==> src/rtl/mem_pkg.sv <==
// Shared store-path types: access size, byte-enable constants, formatted store entry.
// Latency: n/a (types and pure combinational helper functions only).
// Backpressure: n/a.
package mem_pkg;

   // Address width the formatted entry carries; the top-level AW must match it.
   localparam int ADDR_W = 32;

   typedef enum logic [1:0] {
      SZ_BYTE = 2'b00,
      SZ_HALF = 2'b01,
      SZ_WORD = 2'b10,
      SZ_ILL  = 2'b11
   } size_t;

   // Big-endian lanes: bit3 enables bits 31:24, which is byte offset 0.
   localparam logic [3:0] BE_NONE    = 4'b0000;
   localparam logic [3:0] BE_BYTE0   = 4'b1000;
   localparam logic [3:0] BE_HALF_HI = 4'b1100;
   localparam logic [3:0] BE_HALF_LO = 4'b0011;
   localparam logic [3:0] BE_WORD    = 4'b1111;

   typedef struct packed {
      logic [ADDR_W-1:0] addr;
      logic [31:0]       data;
      logic [3:0]        be;
   } store_entry_t;

   // True when the access cannot be issued: misaligned half/word or illegal size.
   function automatic logic store_misaligned(input logic [1:0] addr_lo, input size_t size);
      logic bad;
      bad = 1'b1;
      case (size)
         SZ_BYTE: bad = 1'b0;
         SZ_HALF: bad = addr_lo[0];
         SZ_WORD: bad = (addr_lo != 2'b00);
         default: bad = 1'b1;
      endcase
      return bad;
   endfunction

   // Narrow register data to the access size and replicate it onto every lane
   // it could occupy; the byte enables select the lane actually written.
   function automatic store_entry_t fmt_store(input logic [ADDR_W-1:0] addr,
                                              input logic [31:0]       data,
                                              input size_t             size);
      store_entry_t e;
      e.addr = {addr[ADDR_W-1:2], 2'b00};
      e.data = data;
      e.be   = BE_NONE;
      case (size)
         SZ_BYTE: begin
            e.data = {4{data[7:0]}};
            e.be   = BE_BYTE0 >> addr[1:0];
         end
         SZ_HALF: begin
            e.data = {2{data[15:0]}};
            e.be   = addr[1] ? BE_HALF_LO : BE_HALF_HI;
         end
         SZ_WORD: begin
            e.data = data;
            e.be   = BE_WORD;
         end
         default: begin
            e.data = data;
            e.be   = BE_NONE;
         end
      endcase
      return e;
   endfunction

endpackage

==> src/rtl/store_queue.sv <==
// DEPTH-entry synchronous FIFO of formatted stores.
// Latency: an entry pushed at edge N is at the head after edge N (one cycle).
// Backpressure: push ignored when full, pop ignored when empty; simultaneous push/pop keeps count.
module store_queue
   import mem_pkg::*;
#(
   parameter int DEPTH = 2,
   localparam int PW = $clog2(DEPTH),
   localparam int CW = $clog2(DEPTH + 1)
) (
   input  logic          clk,
   input  logic          rst_n,
   input  logic          push,
   input  store_entry_t  push_entry,
   input  logic          pop,
   output store_entry_t  head_entry,
   output logic          full,
   output logic          empty,
   output logic [CW-1:0] count
);

   store_entry_t   mem_q [DEPTH];
   store_entry_t   mem_d [DEPTH];
   logic [PW-1:0]  head_q, head_d;
   logic [PW-1:0]  tail_q, tail_d;
   logic [CW-1:0]  count_q, count_d;
   logic           do_push;
   logic           do_pop;

   assign full       = (count_q == CW'(DEPTH));
   assign empty      = (count_q == '0);
   assign count      = count_q;
   assign head_entry = mem_q[head_q];
   assign do_push    = push && !full;
   assign do_pop     = pop && !empty;

   // Next-state: write at tail, advance pointers (natural wrap, DEPTH is a power of two), track occupancy.
   always_comb begin
      mem_d   = mem_q;
      head_d  = head_q;
      tail_d  = tail_q;
      count_d = count_q;
      if (do_push) begin
         mem_d[tail_q] = push_entry;
         tail_d        = tail_q + 1'b1;
      end
      if (do_pop) begin
         head_d = head_q + 1'b1;
      end
      case ({do_push, do_pop})
         2'b10:   count_d = count_q + 1'b1;
         2'b01:   count_d = count_q - 1'b1;
         default: count_d = count_q;
      endcase
   end

   // State registers; reset flushes every entry so nothing stale can surface.
   always_ff @(posedge clk or negedge rst_n) begin
      if (!rst_n) begin
         for (int i = 0; i < DEPTH; i++) begin
            mem_q[i] <= '0;
         end
         head_q  <= '0;
         tail_q  <= '0;
         count_q <= '0;
      end else begin
         mem_q   <= mem_d;
         head_q  <= head_d;
         tail_q  <= tail_d;
         count_q <= count_d;
      end
   end

endmodule

==> src/rtl/store_formatter.sv <==
// Formats byte/half/word stores onto big-endian lanes, queues them, flags misaligned stores.
// Latency: accepted store appears on Mem* one cycle after the accepting edge.
// Backpressure: ReqReady drops when the queue is full (no same-cycle pass-through); Mem* held while !MemReady.
module store_formatter
   import mem_pkg::*;
#(
   parameter int DEPTH = 2,
   parameter int AW    = ADDR_W
) (
   input  logic          Clock,
   input  logic          nReset,
   input  logic          ReqValid,
   output logic          ReqReady,
   input  logic [AW-1:0] Addr,
   input  logic [31:0]   Data,
   input  logic [1:0]    Size,
   output logic          MemValid,
   input  logic          MemReady,
   output logic [AW-1:0] MemAddr,
   output logic [31:0]   MemData,
   output logic [3:0]    MemBE,
   output logic          AddrErr,
   output logic [AW-1:0] BadAddr,
   output logic          Busy
);

   localparam int CW = $clog2(DEPTH + 1);

   size_t          req_size;
   logic           accept;
   logic           req_err;
   store_entry_t   req_entry;
   store_entry_t   head_entry;
   logic           q_push;
   logic           q_pop;
   logic           q_full;
   logic           q_empty;
   logic [CW-1:0]  q_count;

   logic           addr_err_q, addr_err_d;
   logic [AW-1:0]  bad_addr_q, bad_addr_d;

   assign req_size  = size_t'(Size);
   assign accept    = ReqValid && ReqReady;
   assign req_err   = store_misaligned(Addr[1:0], req_size);
   assign req_entry = fmt_store(Addr, Data, req_size);

   // Rejected requests still complete the handshake but never enter the queue.
   assign q_push = accept && !req_err;
   assign q_pop  = MemValid && MemReady;

   store_queue #(
      .DEPTH (DEPTH)
   ) u_queue (
      .clk        (Clock),
      .rst_n      (nReset),
      .push       (q_push),
      .push_entry (req_entry),
      .pop        (q_pop),
      .head_entry (head_entry),
      .full       (q_full),
      .empty      (q_empty),
      .count      (q_count)
   );

   assign ReqReady = !q_full;
   assign MemValid = !q_empty;
   assign Busy     = (q_count != '0);

   // Idle outputs read as zero so a freshly reset or drained port shows no leftover store.
   assign MemAddr = q_empty ? '0 : head_entry.addr;
   assign MemData = q_empty ? '0 : head_entry.data;
   assign MemBE   = q_empty ? '0 : head_entry.be;

   assign AddrErr = addr_err_q;
   assign BadAddr = bad_addr_q;

   // Error pulse lasts the cycle after a rejected accept; faulting address is kept until the next error.
   always_comb begin
      addr_err_d = accept && req_err;
      bad_addr_d = bad_addr_q;
      if (accept && req_err) begin
         bad_addr_d = Addr;
      end
   end

   // Error reporting registers.
   always_ff @(posedge Clock or negedge nReset) begin
      if (!nReset) begin
         addr_err_q <= 1'b0;
         bad_addr_q <= '0;
      end else begin
         addr_err_q <= addr_err_d;
         bad_addr_q <= bad_addr_d;
      end
   end

endmodule
==> config.mk <==
export PLATFORM = ihp-sg13g2
export DESIGN_NAME = store_formatter
export DESIGN_NICKNAME = d
export VERILOG_FILES = /design/src/rtl/mem_pkg.sv /design/src/rtl/store_queue.sv /design/src/rtl/store_formatter.sv
export SDC_FILE = /design/constraint.sdc
export NUM_CORES = 1
export LEC_CHECK = 0
export ABC_CLOCK_PERIOD_IN_PS = 2200
export BUFFER_PORTS_ARGS = -buffer_cell sg13g2_buf_4
export CAP_MARGIN = 20
export CORE_ASPECT_RATIO = 2
export CORE_MARGIN = 22
export CORE_UTILIZATION = 40
export CTS_CLUSTER_DIAMETER = 120
export DETAILED_ROUTE_END_ITERATION = 6
export PLACE_DENSITY = 0.74
export REMOVE_ABC_BUFFERS = 1
export SYNTH_ARGS = -nofsm -noshare
export SYNTH_HDL_FRONTEND = slang
export SYNTH_SLANG_ARGS = --single-unit
==> constraint.sdc <==
create_clock -name Clock -period 2.2 [get_ports Clock]
set_input_delay 0.44 -clock Clock [delete_from_list [all_inputs] [get_ports Clock]]
set_output_delay 0.44 -clock Clock [all_outputs]
set_load 0.01 [all_outputs]
Yosys cells after proc, flatten, opt, wreduce, memory -nomap -nowiden:

Cells that the tools add are included.

* word-level logic and storage cells: 54
* flip-flop bits (word level): 173

* add/subtract/negate cells: 4
* reduce and logical (&&, ||, !) cells: 15
* equal/unequal tests: 5
* $lt $le $gt $ge: 3
* bitwise logic cells: 2
* multiplexer cells: 13
* shift-type cells: 1

Operators with widths (count)
* 2-to-1 mux 68 bit: 4
* bitwise mux 136 bit: 1
* case mux 36 bit (3 select lines): 1
* demux 68 bit (select 1 bit): 1
* 2-to-1 mux 32 bit: 2
* 2-to-1 mux 4 bit: 2
* logical AND 1 bit: 7
* equality test 2 bit, second input constant: 3
* nonzero test 2 bit: 3
* equality test 2 x 1 -> 1 bit, second input constant: 2
* greater-or-equal comparator 2 bit, second input constant: 2
* logical NOT 2 bit: 2
* NOT 1 -> 2 bit: 2
* case mux 2 bit (2 select lines): 1
* right shift 4 x 2 -> 4 bit, first input constant: 1
* logical NOT 1 bit: 3
* case mux 1 bit (3 select lines): 1
* adder 1 bit, second input constant: 2
* adder 2 x 1 -> 2 bit, second input constant: 1
* < comparator 2 x 1 -> 1 bit, second input constant: 1
* subtractor 2 x 1 -> 2 bit, second input constant: 1

Longest topological paths before layout:

Gate-level depths: netlist of run 1.

* depth after elaboration: 7
* depth in mapped cells: 8
* gate-level depth less buffers: 4

Cells and area by module:

From an unflattened synthesis of run 1, not the netlist that was laid out.

* cell total of the unflattened synthesis: 622
* area total of the unflattened synthesis: 15231.9 um^2

By module, submodules not included
* store_queue: area an instance 11370.8 um^2, sequential area each 6858.4 um^2, times used 1, cells each 389
* store_formatter: area an instance 3861.0 um^2, sequential area each 1616.6 um^2, times used 1, cells each 233

Worst setup path before layout of run 1:

No wires, ideal clock.

* kind: input to register
* from: input port Size[0]
* to: register u_queue.mem_q[96] (netlist name)
* stages on the path: 8
* arrival: 1279 ps
* slack: 799 ps
* path through: buf_8 > a21oi_2 > o21ai_1 > or3_1 > buf_8 > buf_16 > buf_16 > mux2_1

* word-level cells in the longest chain between the ends: 5
* elaborated cells on any way between the ends: 9

Ends and longest elaborated chain
* start: declaration: line store_formatter.sv:16 `input logic [1:0] Size,`
* equality test 2 bit, or another cell as far along: line mem_pkg.sv:33, mem_pkg.sv:51
* case mux 1 bit (3 select lines): line mem_pkg.sv:33 `case (size)`
* logical NOT 1 bit: line store_formatter.sv:49 `assign q_push = accept && !req_err;`
* logical AND 1 bit: line store_formatter.sv:49
* logical AND 1 bit: line store_queue.sv:34 `assign do_push = push && !full;`
* end signal: assignment: line store_queue.sv:67 `mem_q <= mem_d;`
* end: declaration: line store_queue.sv:22 `store_entry_t mem_q [DEPTH];`

Several ways; a longest one is shown, not always the timed one.
A chain may end at the register's enable or synchronous reset.

Worst setup path after layout of run 1:

* from: register u_queue.count_q[0], in the netlist u_queue.count[0]
* to: output port MemAddr[28]

* word-level cells in the longest chain between the ends: 2

Ends and longest elaborated chain
* start: declaration: line store_queue.sv:26 `logic [CW-1:0] count_q, count_d;`
* start signal: assignment: line store_queue.sv:70 `count_q <= count_d;`
* logical NOT 2 bit: line store_queue.sv:31 `assign empty = (count_q == '0);`
* 2-to-1 mux 32 bit: line store_formatter.sv:71 `assign MemAddr = q_empty ? '0 : head_entry.addr;`
* end: declaration: line store_formatter.sv:19 `output logic [AW-1:0] MemAddr,`

No other way between the ends.

==> metrics.cfg, run 1 <==
[outcome]
status=finished with violations
violations=fanout limit

[sta]
fmax_mhz=518
worst_pin_slew_ns=0.369
fin_crit_sh=0.877
rsz0062_at_grt=no
final.setup.worst_slack_ns=0.271
drv_fanout=1
slew_violations=0
finalHoldViolations=0
period_minus_slack_ns=1.93
finClkSkew_ns=0.00787
fin_tns_setup_ns=0
maxSlewHeadroom=0.853
setup_viol=0

[cts]
cts_tree=built
hold_buffers=0
clkTransAtPathRegs_ns=0.03
cts_root_buf=buf_8
cts_sinks=169
postCtsSetupBuffers=0
cts-resized-gates=0
htreeDepth=5
cts_buffers=49
clock_tree.buffer_depth=3
worstSkewPairLatency_ns=0.37

[die]
die_h_um=314
n_tap_cell=0
coreArea_um2=36100
rows=71
initial_core_util=0.403
ios=174
die_w_um=179
die_area_um2=56100

[routing]
wl_metal3_um=12500
drt-initial-drc-count=237
antenna_left=0
vias=5467
drc=0
first_pass_iters=4
metal2Wirelength_um=16100
drt_wl_total_um=29000
via_per_inst=5.74
wl_per_cell_um=30.4
wl_metal4_um=412

[pwr]
vdd_drop_max_v=0.0135
power.density_nw_per_um2=692
power_leakage_nw=1240

[global_route]
grt_max_degree=17
grt_pass1_vias=6011
grt_overflow=0
antenna_found_initial=0
grt_pass1_wl_um=43700
use_metal4=0
busiest_layer=Metal2
metal2_usage=0.186
grtUsageTotal=0.0707
metal3_usage=0.105

[setup_path]
regToRegSetupSlack_ns=0.84
arrival_ns=1.49
cp_common_cell=buf_4
crit_chain=nor2_1 > buf_4 > buf_2 > buf_1 > a21oi_1 > buf_4
cp-end-kind=output port
crit_type=reg -> out
required_ns=1.76
worstPathMaxFanout=8
cp_top_family=buffers and inverters
r2r-end=u_queue.mem_q[54]$_DFFE_PN0P_
setup.worst_path.start_class=register
crit_slowest_cell=nor2_1
timing.rr.start=u_queue.count[1]$_DFFE_PN0P_
slowest_delay_ns=0.21
worst_r2r_path_depth=6
worst-path-buf-inv=4

[synthesis]
synth_comb_area_leader=multiplexers
ys_ff_latch=169
yosysWarnings=1
synthXorXnorAreaFrac=0.000998
synth_compound_area_frac=0.0596
ys_types=25
syn_area_um2=14600
ys_seq_area_frac=0.569
muxShareOfSynthArea=0.226
synthSimpleGateAreaFrac=0.0955
netlist_instances=672
avgSynthCellArea_um2=21.7

[hold_path]
worstHoldStart=Addr[30]
min_to=BadAddr[30]$_DFFE_PN0P_
worst_hold_path.num_cells=2
hold_class=in -> reg

[finish]
regArea_um2=8280
syn_to_final_growth_pct=28.8
nFillCells=1948
stdcell_area_um2=18700
nets=1016
insertedDiodeCount=0
drive_above_1_share=0.252
multi_input_area_um2=5560

[placed_design]
hpwl_um=23200
place_area_um2=17200
gp_congestion=0.528
port_buffers=171
post-place-ws_ns=0.386

[job]
maxCapViolCount=0

-- cells in the mapped netlist, drive strengths merged --
cell / instances / area, µm²
nand3: 1 / 9.07
xnor2: 1 / 14.5
nand2: 77 / 559
mux2: 181 / 3280
nor3: 2 / 25.4
tielo: 1 / 7.26
or3: 1 / 12.7
nor2: 2 / 14.5
nor2b: 10 / 94.3
dfrbpq: 169 / 8280
o21ai: 12 / 109
a21oi: 83 / 758
inv: 5 / 27.2
or2: 3 / 27.2
buf: 53 / 682
nand2b: 68 / 617
and2: 1 / 9.07
nand4: 2 / 21.8
-- metal layers --
layer / vias up / part of all wire
Metal5: - / 0
Metal4: 0 / 0.014
Metal1: 2996 / -
Metal2: 2430 / 0.56
Metal3: 41 / 0.43
-- worst max-delay path by stage --
stage | slack [ns] | cells after the start | from | endpoint
floorplan | -1.70 | 4 | Addr[0] | u_queue.mem_q[0]$_DFFE_PN0P_
global placement | 0.44 | 6 | Size[0] | u_queue.mem_q[132]$_DFFE_PN0P_
detailed placement | 0.39 | 7 | Size[0] | u_queue.mem_q[99]$_DFFE_PN0P_
CTS | 0.22 | 6 | u_queue.count[0]$_DFFE_PN0P_ | MemAddr[28]
global route | 0.11 | 6 | u_queue.count[0]$_DFFE_PN0P_ | MemAddr[28]
finish | 0.27 | 6 | u_queue.count[0]$_DFFE_PN0P_ | MemAddr[28]
-- kinds of logic after synthesis --
kind of cell | after synthesis
AND/OR/NAND/NOR | 167
other | 1
XOR/XNOR | 1
buffers and inverters | 58
multiplexers | 181
flip-flops | 169
AO/OA/AOI/OAI | 95
-- where the power goes --
| part | internal [W] | switching [W] | total (W) |
|---|---|---|---|
| Sequential | 0.00600 | 0.000475 | 0.00647 |
| Combinational | 0.00197 | 0.00135 | 0.00332 |
| Clock | 0.00217 | 0.000997 | 0.00317 |
-- state kept, by name, summed over array words and instances, names as in the netlist --
| name | count |
|---|---|
| AddrErr | 1 |
| u_queue.count | 2 |
| BadAddr | 32 |
| u_queue.tail_q | 1 |
| u_queue.head_q | 1 |
| u_queue.mem_q | 132 |
-- per-stage QoR --
step,cells,utilization,total power (W),hold slack [ns]
after floorplan,620,-,0.00851,0.283
after global placement,895,0.476,0.00981,0.309
after detailed placement,895,0.476,0.00990,0.305
after CTS,953,0.519,0.0131,0.220
after global routing,953,0.519,0.0136,0.216
final,953,0.519,0.0130,0.266
-- placed cells by master (no fill, tap or decap) --
cell type,count
or2_1,3
dfrbpq_1,169
nor2_1,2
mux2_1,181
nand2_1,77
nor2b_2,1
nor3_2,1
o21ai_1,12
nor3_1,1
buf_16,16
buf_8,35
buf_1,87
nand3_1,1
buf_2,13
a21oi_2,1
a21oi_1,82
tielo,2
and2_1,1
or3_1,1
inv_1,14
buf_4,173
nand4_1,2
xnor2_1,1
nor2b_1,9
nand2b_1,68
-- final cells by class --
class | instances | area share
clock inverter | 9 | 0.00261
tie | 2 | 0.000775
timing repair buffer | 275 | 0.177
inverter | 5 | 0.00145
multi-input combinational | 444 | 0.297
clock buffer | 49 | 0.0803
sequential | 169 | 0.442
Power figures use the tool's default switching activity.
==> run 2: changes to the inputs <==
--- a/config.mk
+++ b/config.mk
@@ -13,7 +13,7 @@
 export CORE_UTILIZATION = 40
 export CTS_CLUSTER_DIAMETER = 120
 export DETAILED_ROUTE_END_ITERATION = 6
-export PLACE_DENSITY = 0.74
+export PLACE_DENSITY = 0.66
 export REMOVE_ABC_BUFFERS = 1
 export SYNTH_ARGS = -nofsm -noshare
 export SYNTH_HDL_FRONTEND = slang
==> constraint.sdc (replaced) <==
create_clock -name Clock -period 2.2 [get_ports Clock]
set_input_delay 0.11 -clock Clock [delete_from_list [all_inputs] [get_ports Clock]]
set_output_delay 0.11 -clock Clock [all_outputs]
set_load 0.01 [all_outputs]
==> run 2 against run 1 <==
The run still ends with fanout limit unresolved. Final cell count is 3.5% higher. Count of clock-buffer cells in the layout is the same. Non-clock buffer count rose by 33. Worst hold slack got worse by 0.22 ns. Die area unchanged. Final area grew 3.1%. Critical endpoint is now MemData[29].
==> metrics.cfg, run 2 (same netlist as run 1, synthesis figures left out) <==
[routing]
via_per_inst=5.73  ; -0.18%
drt-initial-drc-count=186  ; -22%
drc=0  ; unchanged
wl_per_cell_um=30.7  ; +0.93%
drt_wl_total_um=30300  ; +4.4%
antenna_left=0  ; unchanged
first_pass_iters=4  ; unchanged
vias=5646  ; +3.3%

[die]
ios=174  ; unchanged
initial_core_util=0.403  ; unchanged
n_tap_cell=0  ; unchanged
rows=71  ; unchanged
coreArea_um2=36100  ; unchanged
die_h_um=314  ; unchanged
die_w_um=179  ; unchanged
die_area_um2=56100  ; unchanged

[placed_design]
hpwl_um=23500  ; +1.3%
place_area_um2=17100  ; -0.62%
gp_congestion=0.531  ; +0.59%
port_buffers=171  ; unchanged
post-place-ws_ns=0.462  ; +0.0758 ns
dp_cells=886  ; -1.0%

[setup_path]
cp-end-kind=output port
crit_slowest_cell=buf_1
worst_r2r_path_depth=6  ; unchanged
slowest_delay_ns=0.28  ; +0.07 ns
r2r-end=u_queue.mem_q[54]$_DFFE_PN0P_
worstPathMaxFanout=8  ; unchanged
worst-path-buf-inv=3  ; -1
arrival_ns=1.55  ; +0.06 ns
required_ns=2.09  ; +0.33 ns
cp_common_cell=buf_1
crit_chain=nor2_1 > buf_1 > buf_1 > a21oi_1 > buf_4
regToRegSetupSlack_ns=0.69  ; -0.15 ns
timing.rr.start=u_queue.count[1]$_DFFE_PN0P_
crit_type=reg -> out
setup.worst_path.start_class=register
cp.depth=5  ; -1
cp_top_family=buffers and inverters

[sta]
maxSlewHeadroom=0.800  ; -0.0527
rsz0062_at_grt=no
setup_viol=0  ; unchanged
finalHoldViolations=0  ; unchanged
worst_pin_slew_ns=0.501  ; +0.132 ns
period_minus_slack_ns=1.66  ; -0.270 ns
fin_crit_sh=0.754  ; -0.123
drv_fanout=1  ; unchanged
finClkSkew_ns=0.0120  ; +0.00410 ns
final.setup.worst_slack_ns=0.541  ; +0.270 ns
slew_violations=0  ; unchanged
fmax_mhz=603  ; +16%

[cts]
postCtsSetupBuffers=0  ; unchanged
htreeDepth=5  ; unchanged
cts_sinks=169  ; unchanged
worstSkewPairLatency_ns=0.37  ; about the same
cts_buffers=49  ; unchanged
cts_root_buf=buf_8
clkTransAtPathRegs_ns=0.03  ; about the same
clock_tree.buffer_depth=3  ; unchanged
cts_tree=built

[hold_path]
worst_hold_path.num_cells=4  ; +2
hold_class=in -> reg
worstHoldStart=Data[29]
min_to=u_queue.mem_q[33]$_DFFE_PN0P_

[pwr]
vdd_drop_max_v=0.0104  ; -23%
power.density_nw_per_um2=673  ; -2.7%
power_leakage_nw=1220  ; -2.1%

[job]
maxCapViolCount=0  ; unchanged

[finish]
syn_to_final_growth_pct=32.7
largest_register_ffs=132  ; unchanged
nFillCells=1918  ; -1.5%
final_cell_mix=mux2_1 (181), buf_4 (172), dfrbpq_1 (169), a21oi_1 (82), buf_1 (82)
final_common_cell=mux2_1
stdcell_area_um2=19300  ; +3.1%
finalNonFillerCells=986  ; +3.5%
insertedDiodeCount=0  ; unchanged
nets=1049  ; +3.2%
regMostFlops=u_queue.mem_q
drive_above_1_share=0.239  ; -0.0125

[global_route]
grt_overflow=0  ; unchanged
grtUsageTotal=0.0727  ; +0.00206
antenna_found_initial=0  ; unchanged
grt_pass1_vias=6182  ; +2.8%
grt_max_degree=17  ; unchanged
grt_pass1_wl_um=45300  ; +3.6%

[outcome]
status=finished with violations
violations=fanout limit

run 2: tightest hold or removal path, stage by stage:
cell,delay (ns)
buf_4,0.06
nand2_1,0.04
o21ai_1,0.06
mux2_1,0.11
run 2: report_power, final:
| group | switching [W] | internal, W |
|---|---|---|
| clock network | 0.00101 | 0.00217 |
| logic | 0.00137 | 0.00199 |
| registers | 0.000470 | 0.00600 |
run 2: final cells by class:
class	count	area [µm²]	share of cell area
inverter	5	27.2	0.00141
multi-input combinational	444	5560	0.288
sequential	169	8280	0.429
clock buffer	49	1500	0.0779
clock inverter	9	49.0	0.00254
timing repair buffer	308	3890	0.201
tie	2	14.5	0.000751
run 2: timing repair:
action                                 in CTS  in global routing
resized for setup                           0                  0
endpoints found under the hold margin     110                  0
hold buffers                               42                  0
run 2: stage by stage:
stage | hold WS [ns] | total power [W] | util | TNS (ns)
final | 0.0473 | 0.0130 | 0.536 | 0
after global routing | 0.0242 | 0.0136 | 0.536 | 0
after CTS | 0.0157 | 0.0131 | 0.536 | 0
after detailed placement | 0.310 | 0.00987 | 0.473 | 0
after global placement | 0.309 | 0.00982 | 0.473 | 0
after floorplan | 0.207 | 0.00851 | - | -96.89
run 2: worst max path at each step:
stage	end	startpoint
final	MemData[29]	u_queue.count[0]$_DFFE_PN0P_
after global placement	u_queue.mem_q[54]$_DFFE_PN0P_	Size[0]
after detailed placement	u_queue.mem_q[53]$_DFFE_PN0P_	Size[0]
after floorplan	u_queue.mem_q[0]$_DFFE_PN0P_	u_queue.count[1]$_DFFE_PN0P_
after CTS	MemData[3]	u_queue.head_q$_DFFE_PN0P_
after global routing	MemData[28]	u_queue.head_q$_DFFE_PN0P_
run 2: metal layers:
metal / global-route usage / vias to the layer above / wire [µm]
Metal3: 0.109 / 38 / 12900
Metal5: 0 / - / 6
Metal2: 0.191 / 2548 / 17100
Metal1: - / 3058 / -
Metal4: 0 / 2 / 255
==> run 3: changes to the inputs <==
--- a/config.mk
+++ b/config.mk
@@ -5,7 +5,7 @@
 export SDC_FILE = /design/constraint.sdc
 export NUM_CORES = 1
 export LEC_CHECK = 0
-export ABC_CLOCK_PERIOD_IN_PS = 2200
+export ABC_CLOCK_PERIOD_IN_PS = 1500
 export BUFFER_PORTS_ARGS = -buffer_cell sg13g2_buf_4
 export CAP_MARGIN = 20
 export CORE_ASPECT_RATIO = 2
@@ -13,7 +13,7 @@
 export CORE_UTILIZATION = 40
 export CTS_CLUSTER_DIAMETER = 120
 export DETAILED_ROUTE_END_ITERATION = 6
-export PLACE_DENSITY = 0.66
+export PLACE_DENSITY = 0.68
 export REMOVE_ABC_BUFFERS = 1
 export SYNTH_ARGS = -nofsm -noshare
 export SYNTH_HDL_FRONTEND = slang
==> constraint.sdc (replaced) <==
create_clock -name Clock -period 1.5 [get_ports Clock]
set_input_delay 0.075 -clock Clock [delete_from_list [all_inputs] [get_ports Clock]]
set_output_delay 0.075 -clock Clock [all_outputs]
set_load 0.01 [all_outputs]
==> run 3 against run 2 <==
Routed wire length up 0.49%. Combinational power up 51%. Worst hold slack worse by 0.025 ns. The run still ends with fanout limit unresolved. First-iteration DRC count down 9.7%. Critical endpoint is now MemData[2].
==> metrics.cfg, run 3 (same netlist as run 1, synthesis figures left out) <==
[outcome]
status=finished with violations
violations=fanout limit

[finish]
utilization=0.546  ; +0.0104
nets=1073  ; +2.3%
largest_register_ffs=132  ; unchanged
drive_above_1_share=0.250  ; +0.0111
final_cell_mix=mux2_1 (181), buf_4 (175), dfrbpq_1 (168), buf_1 (82), a21oi_1 (81)
nFillCells=1885  ; -1.7%
regMostFlops=u_queue.mem_q
insertedDiodeCount=0  ; unchanged
final_common_cell=mux2_1
syn_to_final_growth_pct=35.3

[global_route]
grt_pass1_wl_um=46000  ; +1.6%
grt_overflow=0  ; unchanged
grt_pass1_vias=6369  ; +3.0%
grt_max_degree=17  ; unchanged
grtUsageTotal=0.0738  ; +0.00110
antenna_found_initial=0  ; unchanged

[die]
initial_core_util=0.403  ; unchanged
rows=71  ; unchanged
ios=174  ; unchanged
die_area_um2=56100  ; unchanged
die_h_um=314  ; unchanged
die_w_um=179  ; unchanged
coreArea_um2=36100  ; unchanged
n_tap_cell=0  ; unchanged

[sta]
final.setup.worst_slack_ns=0.139  ; -0.402 ns
fmax_mhz=735
worst_pin_slew_ns=0.250  ; -0.251 ns
rsz0062_at_grt=no
drv_fanout=1  ; unchanged
fin_crit_sh=0.908
maxSlewHeadroom=0.900  ; +0.100
slew_violations=0  ; unchanged
setup_viol=0  ; unchanged
whs_ns=0.0227  ; -0.0246 ns
finClkSkew_ns=0.00508  ; -0.00689 ns
finalHoldViolations=0  ; unchanged
period_minus_slack_ns=1.36

[hold_path]
hold_class=in -> reg

[pwr]
p_comb_frac=0.264  ; +0.006
clock_power_share=0.243  ; -0.002
vdd_drop_max_v=0.0130  ; +25%
swShare=0.220  ; +0.000806
power.total_w=0.0192  ; +48%
power_leakage_nw=1200  ; -1.2%
power.density_nw_per_um2=977  ; +45%
power_switching_w=0.00424  ; +48%
internal_power_w=0.0150  ; +48%
pwr-share-seq=0.494  ; -0.003

[cts]
cts_tree=built
cts_sinks=169  ; unchanged
cts_root_buf=buf_8
worstSkewPairLatency_ns=0.37  ; about the same
cts_buffers=49  ; unchanged
htreeDepth=5  ; unchanged
clock_tree.buffer_depth=3  ; unchanged
clkTransAtPathRegs_ns=0.03  ; about the same

[placed_design]
gp_congestion=0.528  ; -0.73%
port_buffers=171  ; unchanged
post-place-ws_ns=0.169  ; -0.293 ns
hpwl_um=23300  ; -0.68%

[setup_path]
required_ns=1.42  ; -0.67 ns
cp_common_cell=buf_4
slowest_delay_ns=0.21  ; -0.07 ns
crit_type=reg -> out
worstPathMaxFanout=8  ; unchanged
arrival_ns=1.29  ; -0.26 ns
cp-end-kind=output port
setup.worst_path.start_class=register
crit_chain=nor2_2 > buf_4 > buf_1 > a21oi_1 > buf_4
cp_top_family=buffers and inverters
worst-path-buf-inv=3  ; unchanged
crit_slowest_cell=dfrbpq_1

[routing]
first_pass_iters=4  ; unchanged
via_per_inst=5.76  ; +0.56%
vias=5816  ; +3.0%
wl_per_cell_um=30.1  ; -1.9%
antenna_left=0  ; unchanged
drt-initial-drc-count=168  ; -9.7%
drt_wl_total_um=30400  ; +0.49%
drc=0  ; unchanged

[job]
maxCapViolCount=0  ; unchanged

==> run 3: cell types whose count changed in the layout (fill, tap and decap cells not counted), sizes merged <==
cell	previous run	this run
buf	315	329
dlygate4sd3	42	52
==> run 3: path summary, 6_finish.rpt <==
check,start,endpoint,slack (ns),cells after the start
worst max-delay path,u_queue.count[0]$_DFFE_PN0P_,MemData[2],0.14,5
worst min-delay path,Data[27],u_queue.mem_q[31]$_DFFE_PN0P_,0.02,4
worst max register to register,u_queue.count[1]$_DFFE_PN0P_,BadAddr[7]$_DFFE_PN0P_,0.23,5
worst min register to register,u_queue.mem_q[117]$_DFFE_PN0P_,u_queue.mem_q[117]$_DFFE_PN0P_,0.31,1
max in group asynchronous,nReset,u_queue.mem_q[88]$_DFFE_PN0P_,1.01,3
min in group asynchronous,nReset,BadAddr[5]$_DFFE_PN0P_,0.03,2
==> run 3: timing repair <==
item                       CTS  global route
gates resized for setup      3             4
setup endpoints to repair   19             5
setup buffers                0             0
hold endpoints to repair   125             2
hold buffers                51             1
==> run 3: worst reg2reg max path, stage delays in order, from the launching register on <==
cell and delay (ns):
dfrbpq_1 0.20, nor2b_2 0.12, nor3_1 0.23, buf_8 0.16, buf_1 0.23, mux2_1 0.22
==> run 3: area by class of cell <==
class	count	area (µm²)	share of cell area
clock inverter	9	49.0	0.00249
sequential	169	8280	0.421
timing repair buffer	332	4250	0.216
inverter	5	27.2	0.00138
multi-input combinational	444	5560	0.283
clock buffer	49	1500	0.0764
tie	2	14.5	0.000737
==> run 3: layer usage <==
layer	up-vias	routed length, µm	global-route usage
Metal3	62	12600	0.108
Metal2	2651	17400	0.196
Metal1	3103	-	-
Metal5	-	0	0
Metal4	0	420	0.00145
==> run 3: power by group through the flow <==
stage                     clock network, W  logic (W)  registers [W]
after floorplan                          0    0.00298        0.00950
after global placement                   0    0.00495        0.00953
after detailed placement                 0    0.00501        0.00955
after CTS                          0.00472    0.00513        0.00952
after global routing               0.00491    0.00555        0.00966
final                              0.00467    0.00507        0.00950
==> run 3: metrics by stage <==
step,std cells,TNS (ns),area (µm²)
2_1_floorplan,620,-203.20,13900
3_3_place_gp,900,0,17300
3_5_place_dp,900,0,17300
4_1_cts,1009,0,19700
5_1_grt,1010,0,19700
6_report,1010,0,19700
